==> src/rtl/cmp_serial.sv <==
// Serial magnitude comparator: walks the operands two bits at a time, MSB slice first.
// Optional CMP_EARLY_EXIT_EN finishes at the first differing slice instead of running all slices.
module cmp_serial #(
  parameter int WIDTH = 8
) (
  input  logic             clk,
  input  logic             rst,
  input  logic             start,
  input  logic [WIDTH-1:0] a,
  input  logic [WIDTH-1:0] b,
  output logic             busy,
  output logic             done,
  output logic             eq,
  output logic             lt,
  output logic             gt
);

  localparam int HALF = WIDTH / 2;
  localparam int IW = (HALF > 1) ? $clog2(HALF) : 1;
  localparam logic [IW-1:0] IDX_TOP = IW'(HALF - 1);

  typedef enum logic [0:0] {IDLE = 1'b0, RUN = 1'b1} state_t;

  state_t           state;
  state_t           state_next;
  logic [WIDTH-1:0] a_reg;
  logic [WIDTH-1:0] b_reg;
  logic [IW-1:0]    idx;
  logic [WIDTH-1:0] a_sh;
  logic [WIDTH-1:0] b_sh;
  logic [1:0]       slice_a;
  logic [1:0]       slice_b;
  logic             slice_lt;
  logic             slice_gt;
  logic             decided;
  logic             last_slice;
  logic             finish;

  // Current 2-bit slices and their relation
  always_comb begin
    a_sh       = a_reg >> {idx, 1'b0};
    b_sh       = b_reg >> {idx, 1'b0};
    slice_a    = a_sh[1:0];
    slice_b    = b_sh[1:0];
    slice_lt   = (slice_a < slice_b);
    slice_gt   = (slice_a > slice_b);
    decided    = lt | gt;
    last_slice = (idx == {IW{1'b0}});
  end

`ifdef CMP_EARLY_EXIT_EN
  // Stop at the last slice or at the first slice that differs
  assign finish = last_slice | (~decided & (slice_lt | slice_gt));
`else
  // Constant latency: always walk every slice
  assign finish = last_slice;
`endif

  // State register
  always_ff @(posedge clk or posedge rst) begin
    if (rst) begin
      state <= IDLE;
    end else begin
      state <= state_next;
    end
  end

  // Next-state logic
  always_comb begin
    state_next = state;
    case (state)
      IDLE:    state_next = start ? RUN : IDLE;
      RUN:     state_next = finish ? IDLE : RUN;
      default: state_next = IDLE;
    endcase
  end

  // Output logic
  always_comb begin
    busy = (state == RUN);
  end

  // Operand latch, slice walk and result registers
  always_ff @(posedge clk or posedge rst) begin
    if (rst) begin
      a_reg <= {WIDTH{1'b0}};
      b_reg <= {WIDTH{1'b0}};
      idx   <= {IW{1'b0}};
      done  <= 1'b0;
      eq    <= 1'b0;
      lt    <= 1'b0;
      gt    <= 1'b0;
    end else begin
      done <= 1'b0;
      case (state)
        IDLE: begin
          if (start) begin
            a_reg <= a;
            b_reg <= b;
            idx   <= IDX_TOP;
            eq    <= 1'b0;
            lt    <= 1'b0;
            gt    <= 1'b0;
          end
        end
        RUN: begin
          // First difference wins; later slices leave the result alone
          if (!decided) begin
            if (slice_gt) begin
              gt <= 1'b1;
            end else if (slice_lt) begin
              lt <= 1'b1;
            end else if (last_slice) begin
              eq <= 1'b1;
            end
          end
          if (finish) begin
            done <= 1'b1;
          end else begin
            idx <= idx - IW'(1);
          end
        end
        default: begin
          done <= 1'b0;
        end
      endcase
    end
  end

endmodule

==> config.mk <==
export PLATFORM = ihp-sg13g2
export DESIGN_NAME = cmp_serial
export DESIGN_NICKNAME = d
export VERILOG_FILES = /design/src/rtl/cmp_serial.sv
export SDC_FILE = /design/constraint.sdc
export NUM_CORES = 1
export LEC_CHECK = 0
export ABC_CLOCK_PERIOD_IN_PS = 1000
export BUFFER_PORTS_ARGS = -buffer_cell sg13g2_buf_2
export CAP_MARGIN = 20
export CELL_PAD_IN_SITES_DETAIL_PLACEMENT = 0
export CELL_PAD_IN_SITES_GLOBAL_PLACEMENT = 2
export CORE_MARGIN = 20
export CORE_UTILIZATION = 39
export DETAILED_ROUTE_END_ITERATION = 8
export PLACE_DENSITY = 0.85
export SETUP_SLACK_MARGIN = 0.5
export SYNTH_ARGS = -nofsm -noshare
export SYNTH_HDL_FRONTEND = slang
export SYNTH_SLANG_ARGS = --single-unit
==> constraint.sdc <==
create_clock -name clk -period 1 [get_ports clk]
set_input_delay 0.2 -clock clk [delete_from_list [all_inputs] [get_ports clk]]
set_output_delay 0.2 -clock clk [all_outputs]
set_load 0.005 [all_outputs]
==> summary.md, run 1 <==
| Metric | Value |
|---|---|
| Outcome | completed |
| Minimum setup slack in the final design | 0.0451 ns |
| Share of post-route cells with drive strength above 1 | 0.392 |
| Clk Latency, worst-skew pair | 0.19 ns |
| Core outline area | 4500 sq um |
| Die span in y | 110 microns |
| Starting Density | 0.430 |
| Fin nets | 138 |
| Combined flip-flop and latch cell area | 1130 sq um |
| Setup repair after global routing missed its margin | yes |
| Fillcell total | 250 |
| Metal3 Routed Length | 1.35 mm |
| Critical path class | reg2reg |
| Area Overhead vs Synth | 24.3% |
| CTS HTree Levels | 2 |
| Portion of the post-synthesis area used by sequential elements | 0.581 |
| CTS Hold Bufs | 0 |
| Wire length of the first global-routing pass | 4.51 mm |
| Delay contributed by the slowest stage of the critical path | 0.27 ns |
| Number of max-fanout violations in the final report | 0 |
| Synthesized area divided by synthesized cell count | 24.8 sq um |
| Max-Cap Viols | 0 |
| Number of cell instances on the worst register-to-register path | 4 |
| Yosys reg bits | 23 |
| Worst setup slack for register-to-register paths | 0.05 ns |
| Least-Margin Pin Slew | 0.201 ns |
| Global Route Usage Sum | 0.0350 |
| Power density relative to cell area | 1590 nW/um^2 |
| Kind of cell adding the most delay to the critical path | multiplexers |
| Number of detailed-routing iterations run before antenna repair | 3 |
| Hold violation total from the final report | 0 |
| Total grt overflow | 0 |
| Max Fanout on Critical Path | 6 |
| Clock input transition at the sequential cells of the worst setup and hold paths | 0.04 ns |
| Synthesized Nets | 97 |
| Final wirelength | 2.97 mm |
| Shortest period the worst path allows | 0.955 ns |
| Cell Chain, Critical Path | mux4_1 -> nand2b_2 -> o21ai_1 -> a21o_1 |
| DIE AREA | 12,200 sq um |
| Combined area of all synthesized cells | 1940 sq um |
| Pin count of the biggest net entering global routing | 9 |
| Number of global-route vias before repair | 723 |
| Period Utilization, post-route | 0.955 |
| Total vias in the final route | 664 |
| Setup violators final | 0 |
| Wire length per cell | 24.8 microns |
| Startpoint of the most critical register-to-register path | idx[0] |
| Wire length on Metal2 | 1.62 mm |
| Antenna diode count | 0 |
| Peak supply drop | 9040 uV |
| Critical path launch point | idx[0] |
| Crit path launch type | flop |
| Clock net sink count | 23 |
| Kind of end point of the critical path | flop |
| Cell depth of the worst min-delay path | 2 |
| Tap Count | 0 |
| Worst clock skew | 0.00301 ns |
| Die X-Extent | 110 microns |
| Relative slew margins | 0.920 |
| TritonCTS Buffers | 5 |
| Metal4 Routed Length | 11 microns |
| Post-synth cell types | 20 |
| Port Buf Inserts | 23 |
| Worst r2r dst | lt |
| Slowest cell on crit path | sg13g2_mux4_1 |
| Ports | 24 |
| Antenna Violating Nets Remaining | 0 |
| Static leakage | 147 nW |
| Detailed placer's ending HPWL | 2.26 mm |
| Critical Path RT | 1.08 ns |
| Crit path depth | 4 |
| Avg Vias per Cell | 5.53 |
| Worst setup path end | lt |
| Number of slew-limit violations in the final report | 0 |
| Maximum root-to-sink buffer count | 2 |
| Clock Tree Root | sg13g2_buf_4 |
| Synth Instances | 78 |
| Total number of yosys warnings | 1 |
| Dpl ws | 0.0587 ns |
| Worst hold-check path type | in2reg |
| Area of combinational cells with multiple inputs | 719 sq um |
| Num rows | 17 |
| 1st-iter DRT viols | 14 |
| TritonCTS clock tree | built |
| DRC violations left | 0 |
| F_max | 1050 MHz |
| Weighted congestion reported at the end of routability-driven placement | 0.491 |
| WHS | 0.193 ns |
| Worst Path Arrival | 1.03 ns |
| Total buffers and inverters traversed by the critical path | 0 |
| Antenna violations before repair | 0 |
-- Yosys cell counts --
master / n / area share
sg13g2_a21oi_2: 1 / 0.0075
sg13g2_mux2_1: 16 / 0.15
sg13g2_a21o_1: 2 / 0.013
sg13g2_nand2b_2: 1 / 0.0075
sg13g2_dfrbpq_1: 23 / 0.58
sg13g2_nor4_1: 1 / 0.0056
sg13g2_buf_1: 1 / 0.0037
sg13g2_buf_16: 1 / 0.023
sg13g2_a22oi_1: 2 / 0.011
sg13g2_nor2b_1: 3 / 0.014
sg13g2_nor2_1: 4 / 0.015
sg13g2_nand2b_1: 4 / 0.019
sg13g2_nand2_1: 2 / 0.0075
sg13g2_buf_8: 1 / 0.012
sg13g2_o21ai_1: 4 / 0.019
sg13g2_buf_2: 1 / 0.0047
sg13g2_xnor2_1: 1 / 0.0075
sg13g2_inv_1: 5 / 0.014
sg13g2_mux4_1: 4 / 0.079
sg13g2_nand4_1: 1 / 0.0056
-- final cells by class --
class | count | area share
clock buffer | 7 | 0.0362
clock inverter | 1 | 0.00226
inverter | 5 | 0.0136
multi-input combinational | 46 | 0.298
sequential | 23 | 0.471
timing repair buffer | 38 | 0.179
-- logic make-up after synthesis --
kind of cell / share of synthesized area
multiplexers: 0.228
flip-flops: 0.581
AND/OR/NAND/NOR: 0.0740
buffers and inverters: 0.0581
AO/OA/AOI/OAI: 0.0505
XOR/XNOR: 0.00749
-- worst reg2reg max path: cells and delay by family (launching register included) --
family | cells | stage delay, ns
AOI/OAI and AO/OA | 2 | 0.19
DFF | 1 | 0.26
and+or+nand+nor | 1 | 0.13
muxes | 1 | 0.27
-- worst min path at each step --
| stage | startpoint | slack, ns | end |
|---|---|---|---|
| 4_1_cts | a[5] | 0.19 | a_reg[5] |
| 3_5_place_dp | eq | 0.29 | eq |
| 6_report | a[4] | 0.19 | a_reg[4] |
| 3_3_place_gp | eq | 0.29 | eq |
| 2_1_floorplan | eq | 0.28 | eq |
| 5_1_grt | a[4] | 0.18 | a_reg[4] |
-- power breakdown --
group          internal, mW  switching, mW  total (mW)
clock network         0.210          0.200       0.410
registers              1.88          0.218        2.10
logic                 0.889          0.441        1.33
-- cells in the final DEF, fill, tap and decap left out, drive strengths merged --
cell type  Yosys  routed
a21o           2       2
a21oi          1       1
a22oi          2       2
buf            4      45
dfrbpq        23      23
inv            5       6
mux2          16      16
mux4           4       4
nand2          2       2
nand2b         5       5
nand4          1       1
nor2           4       4
nor2b          3       3
nor4           1       1
o21ai          4       4
xnor2          1       1
-- per-stage QoR --
step / util / cell area [sq um] / power (mW) / setup TNS (ns) / cells
after global routing: 0.535 / 2410 / 4.03 / -0.0533 / 120
after global placement: 0.474 / 2130 / 3.15 / 0 / 102
after detailed placement: 0.474 / 2130 / 3.16 / 0 / 102
final: 0.535 / 2410 / 3.84 / 0 / 120
after CTS: 0.512 / 2310 / 3.69 / 0 / 116
after floorplan: - / 1980 / 3.04 / 0 / 78
-- metal layers --
layer / global-route usage / part of all wire
Metal5: 0 / 0
Metal2: 0.0817 / 0.54
Metal3: 0.0606 / 0.45
Metal4: 0 / 0.0037
-- repair_timing --
action,CTS,global route
setup buffers,6,4
pin swaps,1,2
gates resized for setup,3,9
cloned,0,0
endpoints found under the setup margin,28,28
(Power assumes the default switching activity.)
==> run 2, diff against run 1 <==
--- a/config.mk
+++ b/config.mk
@@ -8,12 +8,12 @@
 export ABC_CLOCK_PERIOD_IN_PS = 1000
 export BUFFER_PORTS_ARGS = -buffer_cell sg13g2_buf_2
 export CAP_MARGIN = 20
-export CELL_PAD_IN_SITES_DETAIL_PLACEMENT = 0
-export CELL_PAD_IN_SITES_GLOBAL_PLACEMENT = 2
+export CORE_ASPECT_RATIO = 0.9
 export CORE_MARGIN = 20
-export CORE_UTILIZATION = 39
+export CORE_UTILIZATION = 40
 export DETAILED_ROUTE_END_ITERATION = 8
-export PLACE_DENSITY = 0.85
+export GPL_ROUTABILITY_DRIVEN = 0
+export PLACE_DENSITY = 0.67
 export SETUP_SLACK_MARGIN = 0.5
 export SYNTH_ARGS = -nofsm -noshare
 export SYNTH_HDL_FRONTEND = slang
==> run 2 against run 1 <==
Clock power is essentially flat. Non-clock buffer count down 2. Largest power group unchanged. Sequential power about the same. Critical endpoint unchanged. Routed wire length down 0.37%. Via count rose by 3.2%. Global-route usage barely moved. Critical path depth is the same. Final cell count fell by 1.7%. Fmax shrank 2.2%. Cell area rose by 0.53%.
==> summary.md, run 2 (same netlist as run 1, synthesis figures left out) <==
| Metric | Value |
|---|---|
| Outcome | completed |
| Relative slew margins | 0.941 (+0.0211) |
| Number of detailed-routing iterations run before antenna repair | 4 (+1) |
| Die X-Extent | 113 microns (+2.6%) |
| Least-Margin Pin Slew | 0.148 ns (-0.0530 ns) |
| Pin count of the biggest net entering global routing | 9 (unchanged) |
| Crit path launch type | flop |
| Overall power after layout | 3.85 mW (+0.37%) |
| Starting Density | 0.439 (+0.00885) |
| Minimum setup slack in the final design | 0.0240 ns (-0.0211 ns) |
| Startpoint of the most critical register-to-register path | idx[0] |
| Peak supply drop | 16,800 uV (+85%) |
| CTS Hold Bufs | 0 (unchanged) |
| Dpl ws | 0.0619 ns (+0.00322 ns) |
| Hold violation total from the final report | 0 (unchanged) |
| Worst hold-check path type | in2reg |
| Power density relative to cell area | 1590 nW/um^2 (-0.16%) |
| Worst r2r dst | lt |
| F_max | 1020 MHz (-2.2%) |
| Detailed placer's ending HPWL | 2.21 mm (-2.1%) |
| Clock net sink count | 23 (unchanged) |
| Area Overhead vs Synth | 24.9% |
| Setup violators final | 0 (unchanged) |
| Fin nets | 136 (-1.4%) |
| Static leakage | 144 nW (-1.9%) |
| CTS HTree Levels | 2 (unchanged) |
| Cell total after placement | 104 (+2.0%) |
| Period Utilization, post-route | 0.976 (+0.0211) |
| Number of slew-limit violations in the final report | 0 (unchanged) |
| Worst setup slack for register-to-register paths | 0.02 ns (-0.02 ns) |
| Sequential share of power | 0.552 (+0.005) |
| End point of the worst hold path | b_reg[6] |
| Num rows | 16 (-1) |
| Antenna Violating Nets Remaining | 0 (unchanged) |
| Setup repair after global routing missed its margin | yes |
| Sw Share | 0.232 (+0.00821) |
| Number of global-route vias before repair | 717 (-0.83%) |
| Clock Tree Root | sg13g2_buf_4 |
| Final core utilization | 0.549 (+0.0139) |
| P_sw | 893 uW (+4.1%) |
| Clk Latency, worst-skew pair | 0.19 ns (about the same) |
| Max Fanout on Critical Path | 6 (unchanged) |
| Antenna violations before repair | 0 (unchanged) |
| Clock network fraction of design power | 0.107 (about the same) |
| Startpoint of the most critical hold path | b[6] |
| Total grt overflow | 0 (unchanged) |
| Worst Path Arrival | 1.04 ns (about the same) |
| TritonCTS Buffers | 5 (unchanged) |
| DIE AREA | 12,000 sq um (-1.5%) |
| TritonCTS clock tree | built |
| Global Route Usage Sum | 0.0355 (+0.000497) |
| Shortest period the worst path allows | 0.976 ns (+0.0211 ns) |
| Tap Count | 0 (unchanged) |
| Maximum root-to-sink buffer count | 2 (unchanged) |
| Antenna diode count | 0 (unchanged) |
| Avg Vias per Cell | 5.81 (+4.9%) |
| Wire length of the first global-routing pass | 4.38 mm (-2.7%) |
| Critical Path RT | 1.07 ns (about the same) |
| Kind of end point of the critical path | flop |
| Combinational group share of total power | 0.341 (-0.005) |
| 1st-iter DRT viols | 42 (+28) |
| Share of post-route cells with drive strength above 1 | 0.432 (+0.0405) |
| Commonest cells after routing, fill and taps aside | 24 x sg13g2_buf_2, 18 x sg13g2_dfrbpq_1, 16 x sg13g2_mux2_1 |
| DRC violations left | 0 (unchanged) |
| Worst clock skew | 0.0103 ns (+0.00733 ns) |
| Ports | 24 (unchanged) |
| Number of cell instances on the worst register-to-register path | 4 (unchanged) |
| Number of max-fanout violations in the final report | 0 (unchanged) |
| Critical path class | reg2reg |
| Die span in y | 106 microns (-4.0%) |
| Cell internal power dissipation | 2.96 mW (-0.69%) |
| Cell depth of the worst min-delay path | 2 (unchanged) |
| Most common cell after layout, fill and taps aside | sg13g2_buf_2 |
| Clock input transition at the sequential cells of the worst setup and hold paths | 0.05 ns (about the same) |
| Core outline area | 4410 sq um (-2.0%) |
| Final wirelength | 2.96 mm (-0.37%) |
| Wire length per cell | 25.1 microns (+1.3%) |
| Max-Cap Viols | 0 (unchanged) |
| Port Buf Inserts | 23 (unchanged) |
| Total vias in the final route | 685 (+3.2%) |
| Count of non-filler cells in the finished layout | 118 (-1.7%) |
run 2: through the flow:
stage	cell area (sq um)	hold WS (ns)	setup TNS, ns
global route	2420	0.184	-0.0340
floorplan	1980	0.284	0
finish	2420	0.195	0
global placement	2140	0.293	0
CTS	2260	0.190	0
detailed placement	2140	0.290	0
run 2: how the worst max path moves through the flow:
stage	start	to	slack [ns]	depth (start not counted)
3_5_place_dp	idx[0]	lt	0.06	4
5_1_grt	idx[0]	lt	-0.01	4
3_3_place_gp	idx[0]	eq	0.08	4
2_1_floorplan	idx[0]	lt	0.11	5
4_1_cts	idx[0]	lt	0.03	4
6_report	idx[0]	lt	0.02	4
run 2: what timing repair did:
action,CTS,global route
setup buffers,3,3
resized for setup,3,19
pin swaps,0,4
endpoints found under the setup margin,33,28
run 2: routing by layer:
layer   global-route usage  up-vias  wire [microns]
Metal2              0.0798      295            1530
Metal1                   -      377               -
Metal4                   0        0              61
Metal5                   0        -               0
Metal3              0.0638       13            1370
run 2: final cells by class:
| class | count | area [sq um] |
|---|---|---|
| multi-input combinational | 46 | 726 |
| fill | 229 | 1990 |
| sequential | 23 | 1140 |
| timing repair buffer | 36 | 430 |
| clock inverter | 1 | 5.44 |
| inverter | 5 | 36.3 |
| clock buffer | 7 | 87.1 |
run 2: power groups by stage:
| stage | combinational, mW | clock (mW) | sequential (mW) |
|---|---|---|---|
| floorplan | 1.03 | 0 | 2.01 |
| global placement | 1.03 | 0 | 2.12 |
| detailed placement | 1.05 | 0 | 2.11 |
| CTS | 1.10 | 0.418 | 2.11 |
| global route | 1.41 | 0.450 | 2.17 |
| finish | 1.31 | 0.412 | 2.12 |
run 2: worst max-delay path: stages (launching register included):
cell and delay [ns]:
sg13g2_dfrbpq_2 0.27, sg13g2_mux4_1 0.28, sg13g2_nand2b_2 0.14, sg13g2_o21ai_1 0.09, sg13g2_a21o_1 0.08
==> run 3, diff against run 2 <==
--- a/config.mk
+++ b/config.mk
@@ -14,6 +14,7 @@
 export DETAILED_ROUTE_END_ITERATION = 8
 export GPL_ROUTABILITY_DRIVEN = 0
 export PLACE_DENSITY = 0.67
+export RECOVER_POWER = 25
 export SETUP_SLACK_MARGIN = 0.5
 export SYNTH_ARGS = -nofsm -noshare
 export SYNTH_HDL_FRONTEND = slang
==> constraint.sdc (replaced) <==
create_clock -name clk -period 1 [get_ports clk]
set_input_delay 0.1 -clock clk [delete_from_list [all_inputs] [get_ports clk]]
set_output_delay 0.1 -clock clk [all_outputs]
set_load 0.005 [all_outputs]
==> run 3 against run 2 <==
Routed wire length grew 7.6%. First-iteration DRC count grew 2.4%. Power is 2.3% higher. Global-route usage rose by 0.40 points. Cell area rose by 3.7%. Sequential power hardly changed. Count of clock-buffer cells in the layout unchanged. Non-clock buffer count grew 7. Utilization rose by 2.0 points. Critical path type unchanged. Critical endpoint unchanged.
==> summary.md, run 3 (same netlist as run 1, synthesis figures left out) <==
| Metric | Value |
|---|---|
| Minimum setup slack in the final design | 0.0151 ns (-0.00891 ns) |
| Final wirelength | 3.19 mm (+7.6%) |
| Sequential share of power | 0.536 (-0.016) |
| Tap Count | 0 (unchanged) |
| TritonCTS Buffers | 5 (unchanged) |
| Cell depth of the worst min-delay path | 2 (unchanged) |
| Num rows | 16 (unchanged) |
| Power density relative to cell area | 1570 nW/um^2 (-1.3%) |
| Area Overhead vs Synth | 29.5% |
| Avg Vias per Cell | 5.55 (-4.4%) |
| Wire length on Metal2 | 1.67 mm (+9.1%) |
| Startpoint of the most critical register-to-register path | idx[0] |
| Shortest period the worst path allows | 0.985 ns (+0.00891 ns) |
| Crit path launch type | flop |
| Share of post-route cells with drive strength above 1 | 0.392 (-0.0402) |
| Combinational group share of total power | 0.363 (+0.022) |
| Number of max-fanout violations in the final report | 0 (unchanged) |
| Pin count of the biggest net entering global routing | 9 (unchanged) |
| Final core utilization | 0.569 (+0.0201) |
| Number of global-route vias before repair | 768 (+7.1%) |
| Ports | 24 (unchanged) |
| Cell internal power dissipation | 3.05 mW (+3.0%) |
| Worst setup slack for register-to-register paths | 0.02 ns (about the same) |
| Total grt overflow | 0 (unchanged) |
| Antenna diode count | 0 (unchanged) |
| Port Buf Inserts | 23 (unchanged) |
| Die span in y | 106 microns (unchanged) |
| Wire length of the first global-routing pass | 4.85 mm (+11%) |
| Most common cell after layout, fill and taps aside | sg13g2_buf_2 |
| Cell total after placement | 103 (-0.96%) |
| Number of slew-limit violations in the final report | 0 (unchanged) |
| Clk Latency, worst-skew pair | 0.19 ns (about the same) |
| Worst hold-check path type | in2reg |
| Starting Density | 0.439 (unchanged) |
| Clock net sink count | 23 (unchanged) |
| End point of the worst hold path | b_reg[4] |
| Global Route Usage Sum | 0.0395 (+0.00404) |
| Static leakage | 136 nW (-5.8%) |
| 1st-iter DRT viols | 43 (+2.4%) |
| DIE AREA | 12,000 sq um (unchanged) |
| Total vias in the final route | 694 (+1.3%) |
| Dpl ws | 0.0363 ns (-0.0256 ns) |
| Max-Cap Viols | 0 (unchanged) |
| CTS Hold Bufs | 0 (unchanged) |
| Sw Share | 0.227 (-0.00499) |
| Count of non-filler cells in the finished layout | 125 (+5.9%) |
| Clock network fraction of design power | 0.101 (-0.006) |
| Commonest cells after routing, fill and taps aside | 23 x sg13g2_buf_2, 18 x sg13g2_dfrbpq_1, 16 x sg13g2_mux2_1 |
| Metal3 Routed Length | 1.44 mm (+5.0%) |
| Fin nets | 143 (+5.1%) |
| Peak supply drop | 9540 uV (-43%) |
| Setup repair after global routing missed its margin | yes |
| P_sw | 894 uW (+0.12%) |
| Critical Path RT | 1.07 ns (about the same) |
| Worst r2r dst | lt |
| Detailed placer's ending HPWL | 2.37 mm (+7.0%) |
| Clock input transition at the sequential cells of the worst setup and hold paths | 0.04 ns (about the same) |
| Number of detailed-routing iterations run before antenna repair | 4 (unchanged) |
| Wire length per cell | 25.5 microns (+1.6%) |
| Relative slew margins | 0.909 (-0.0320) |
| Outcome | completed |
| Critical path class | reg2reg |
| Number of cell instances on the worst register-to-register path | 4 (unchanged) |
| Least-Margin Pin Slew | 0.228 ns (+0.0802 ns) |
| Worst clock skew | 0.00309 ns (-0.00725 ns) |
| Clock Tree Root | sg13g2_buf_4 |
| TritonCTS clock tree | built |
| F_max | 1020 MHz (-0.90%) |
| DRC violations left | 0 (unchanged) |
| Die X-Extent | 113 microns (unchanged) |
| Hold violation total from the final report | 0 (unchanged) |
| Metal4 Routed Length | 82 microns (+34%) |
| Antenna Violating Nets Remaining | 0 (unchanged) |
| Core outline area | 4410 sq um (unchanged) |
| Maximum root-to-sink buffer count | 2 (unchanged) |
| Period Utilization, post-route | 0.985 (+0.00891) |
| Fillcell total | 242 (+5.7%) |
| Setup violators final | 0 (unchanged) |
| Max Fanout on Critical Path | 6 (unchanged) |
| Kind of end point of the critical path | flop |
| Antenna violations before repair | 0 (unchanged) |
| CTS HTree Levels | 2 (unchanged) |
| Startpoint of the most critical hold path | b[4] |
| Worst Path Arrival | 1.06 ns (+0.02 ns) |
run 3: cell count changes in the layout (fill, tap and decap cells not counted), sizes merged:
cell | previous run | this run
buf | 43 | 50
run 3: per-layer routing:
layer | share of wire | global-route usage | up-vias
Metal5 | 0 | 0 | -
Metal4 | 0.026 | 0 | 0
Metal3 | 0.45 | 0.0690 | 20
Metal2 | 0.52 | 0.0916 | 286
Metal1 | - | - | 388
run 3: power groups by stage:
| stage | clock, mW | sequential, mW | combinational [mW] |
|---|---|---|---|
| floorplan | 0 | 2.01 | 1.03 |
| global placement | 0 | 2.12 | 1.01 |
| detailed placement | 0 | 2.13 | 1.03 |
| CTS | 0.416 | 2.12 | 1.23 |
| global route | 0.457 | 2.16 | 1.54 |
| finish | 0.400 | 2.11 | 1.43 |
run 3: how the worst max path moves through the flow:
stage / startpoint / endpoint / slack (ns) / depth (start not counted)
global route: idx[0] / lt / -0.05 / 4
CTS: idx[0] / lt / 0.04 / 4
global placement: idx[0] / eq / 0.09 / 4
detailed placement: idx[0] / lt / 0.04 / 4
finish: idx[0] / lt / 0.02 / 4
floorplan: idx[0] / lt / 0.11 / 5
run 3: timing repair:
item | in CTS | in global routing
endpoints found under the setup margin | 28 | 28
gates resized for setup | 10 | 10
setup buffers | 11 | 3
pin swaps | 3 | 3
run 3: worst max-delay path: stages, from the launching register on:
cell and delay (ns):
sg13g2_dfrbpq_2 0.26, sg13g2_mux4_1 0.27, sg13g2_nand2b_2 0.14, sg13g2_o21ai_1 0.11
sg13g2_a21o_1 0.10
run 3: per-stage QoR:
stage	total power, mW	cell area (sq um)	TNS [ns]	hold slack [ns]
finish	3.94	2510	0	0.0961
detailed placement	3.17	2120	0	0.289
CTS	3.76	2370	0	0.0894
global route	4.16	2510	-0.0651	0.0795
floorplan	3.04	1980	0	0.229
global placement	3.13	2120	0	0.288
run 3: area by class of cell:
class	count	area (sq um)	area share
multi-input cells	46	719	0.286
clock buffers	7	87.1	0.0347
inverters	5	27.2	0.0108
clock inverters	1	5.44	0.00217
repair buffers	43	535	0.213
flip-flops and latches	23	1140	0.453
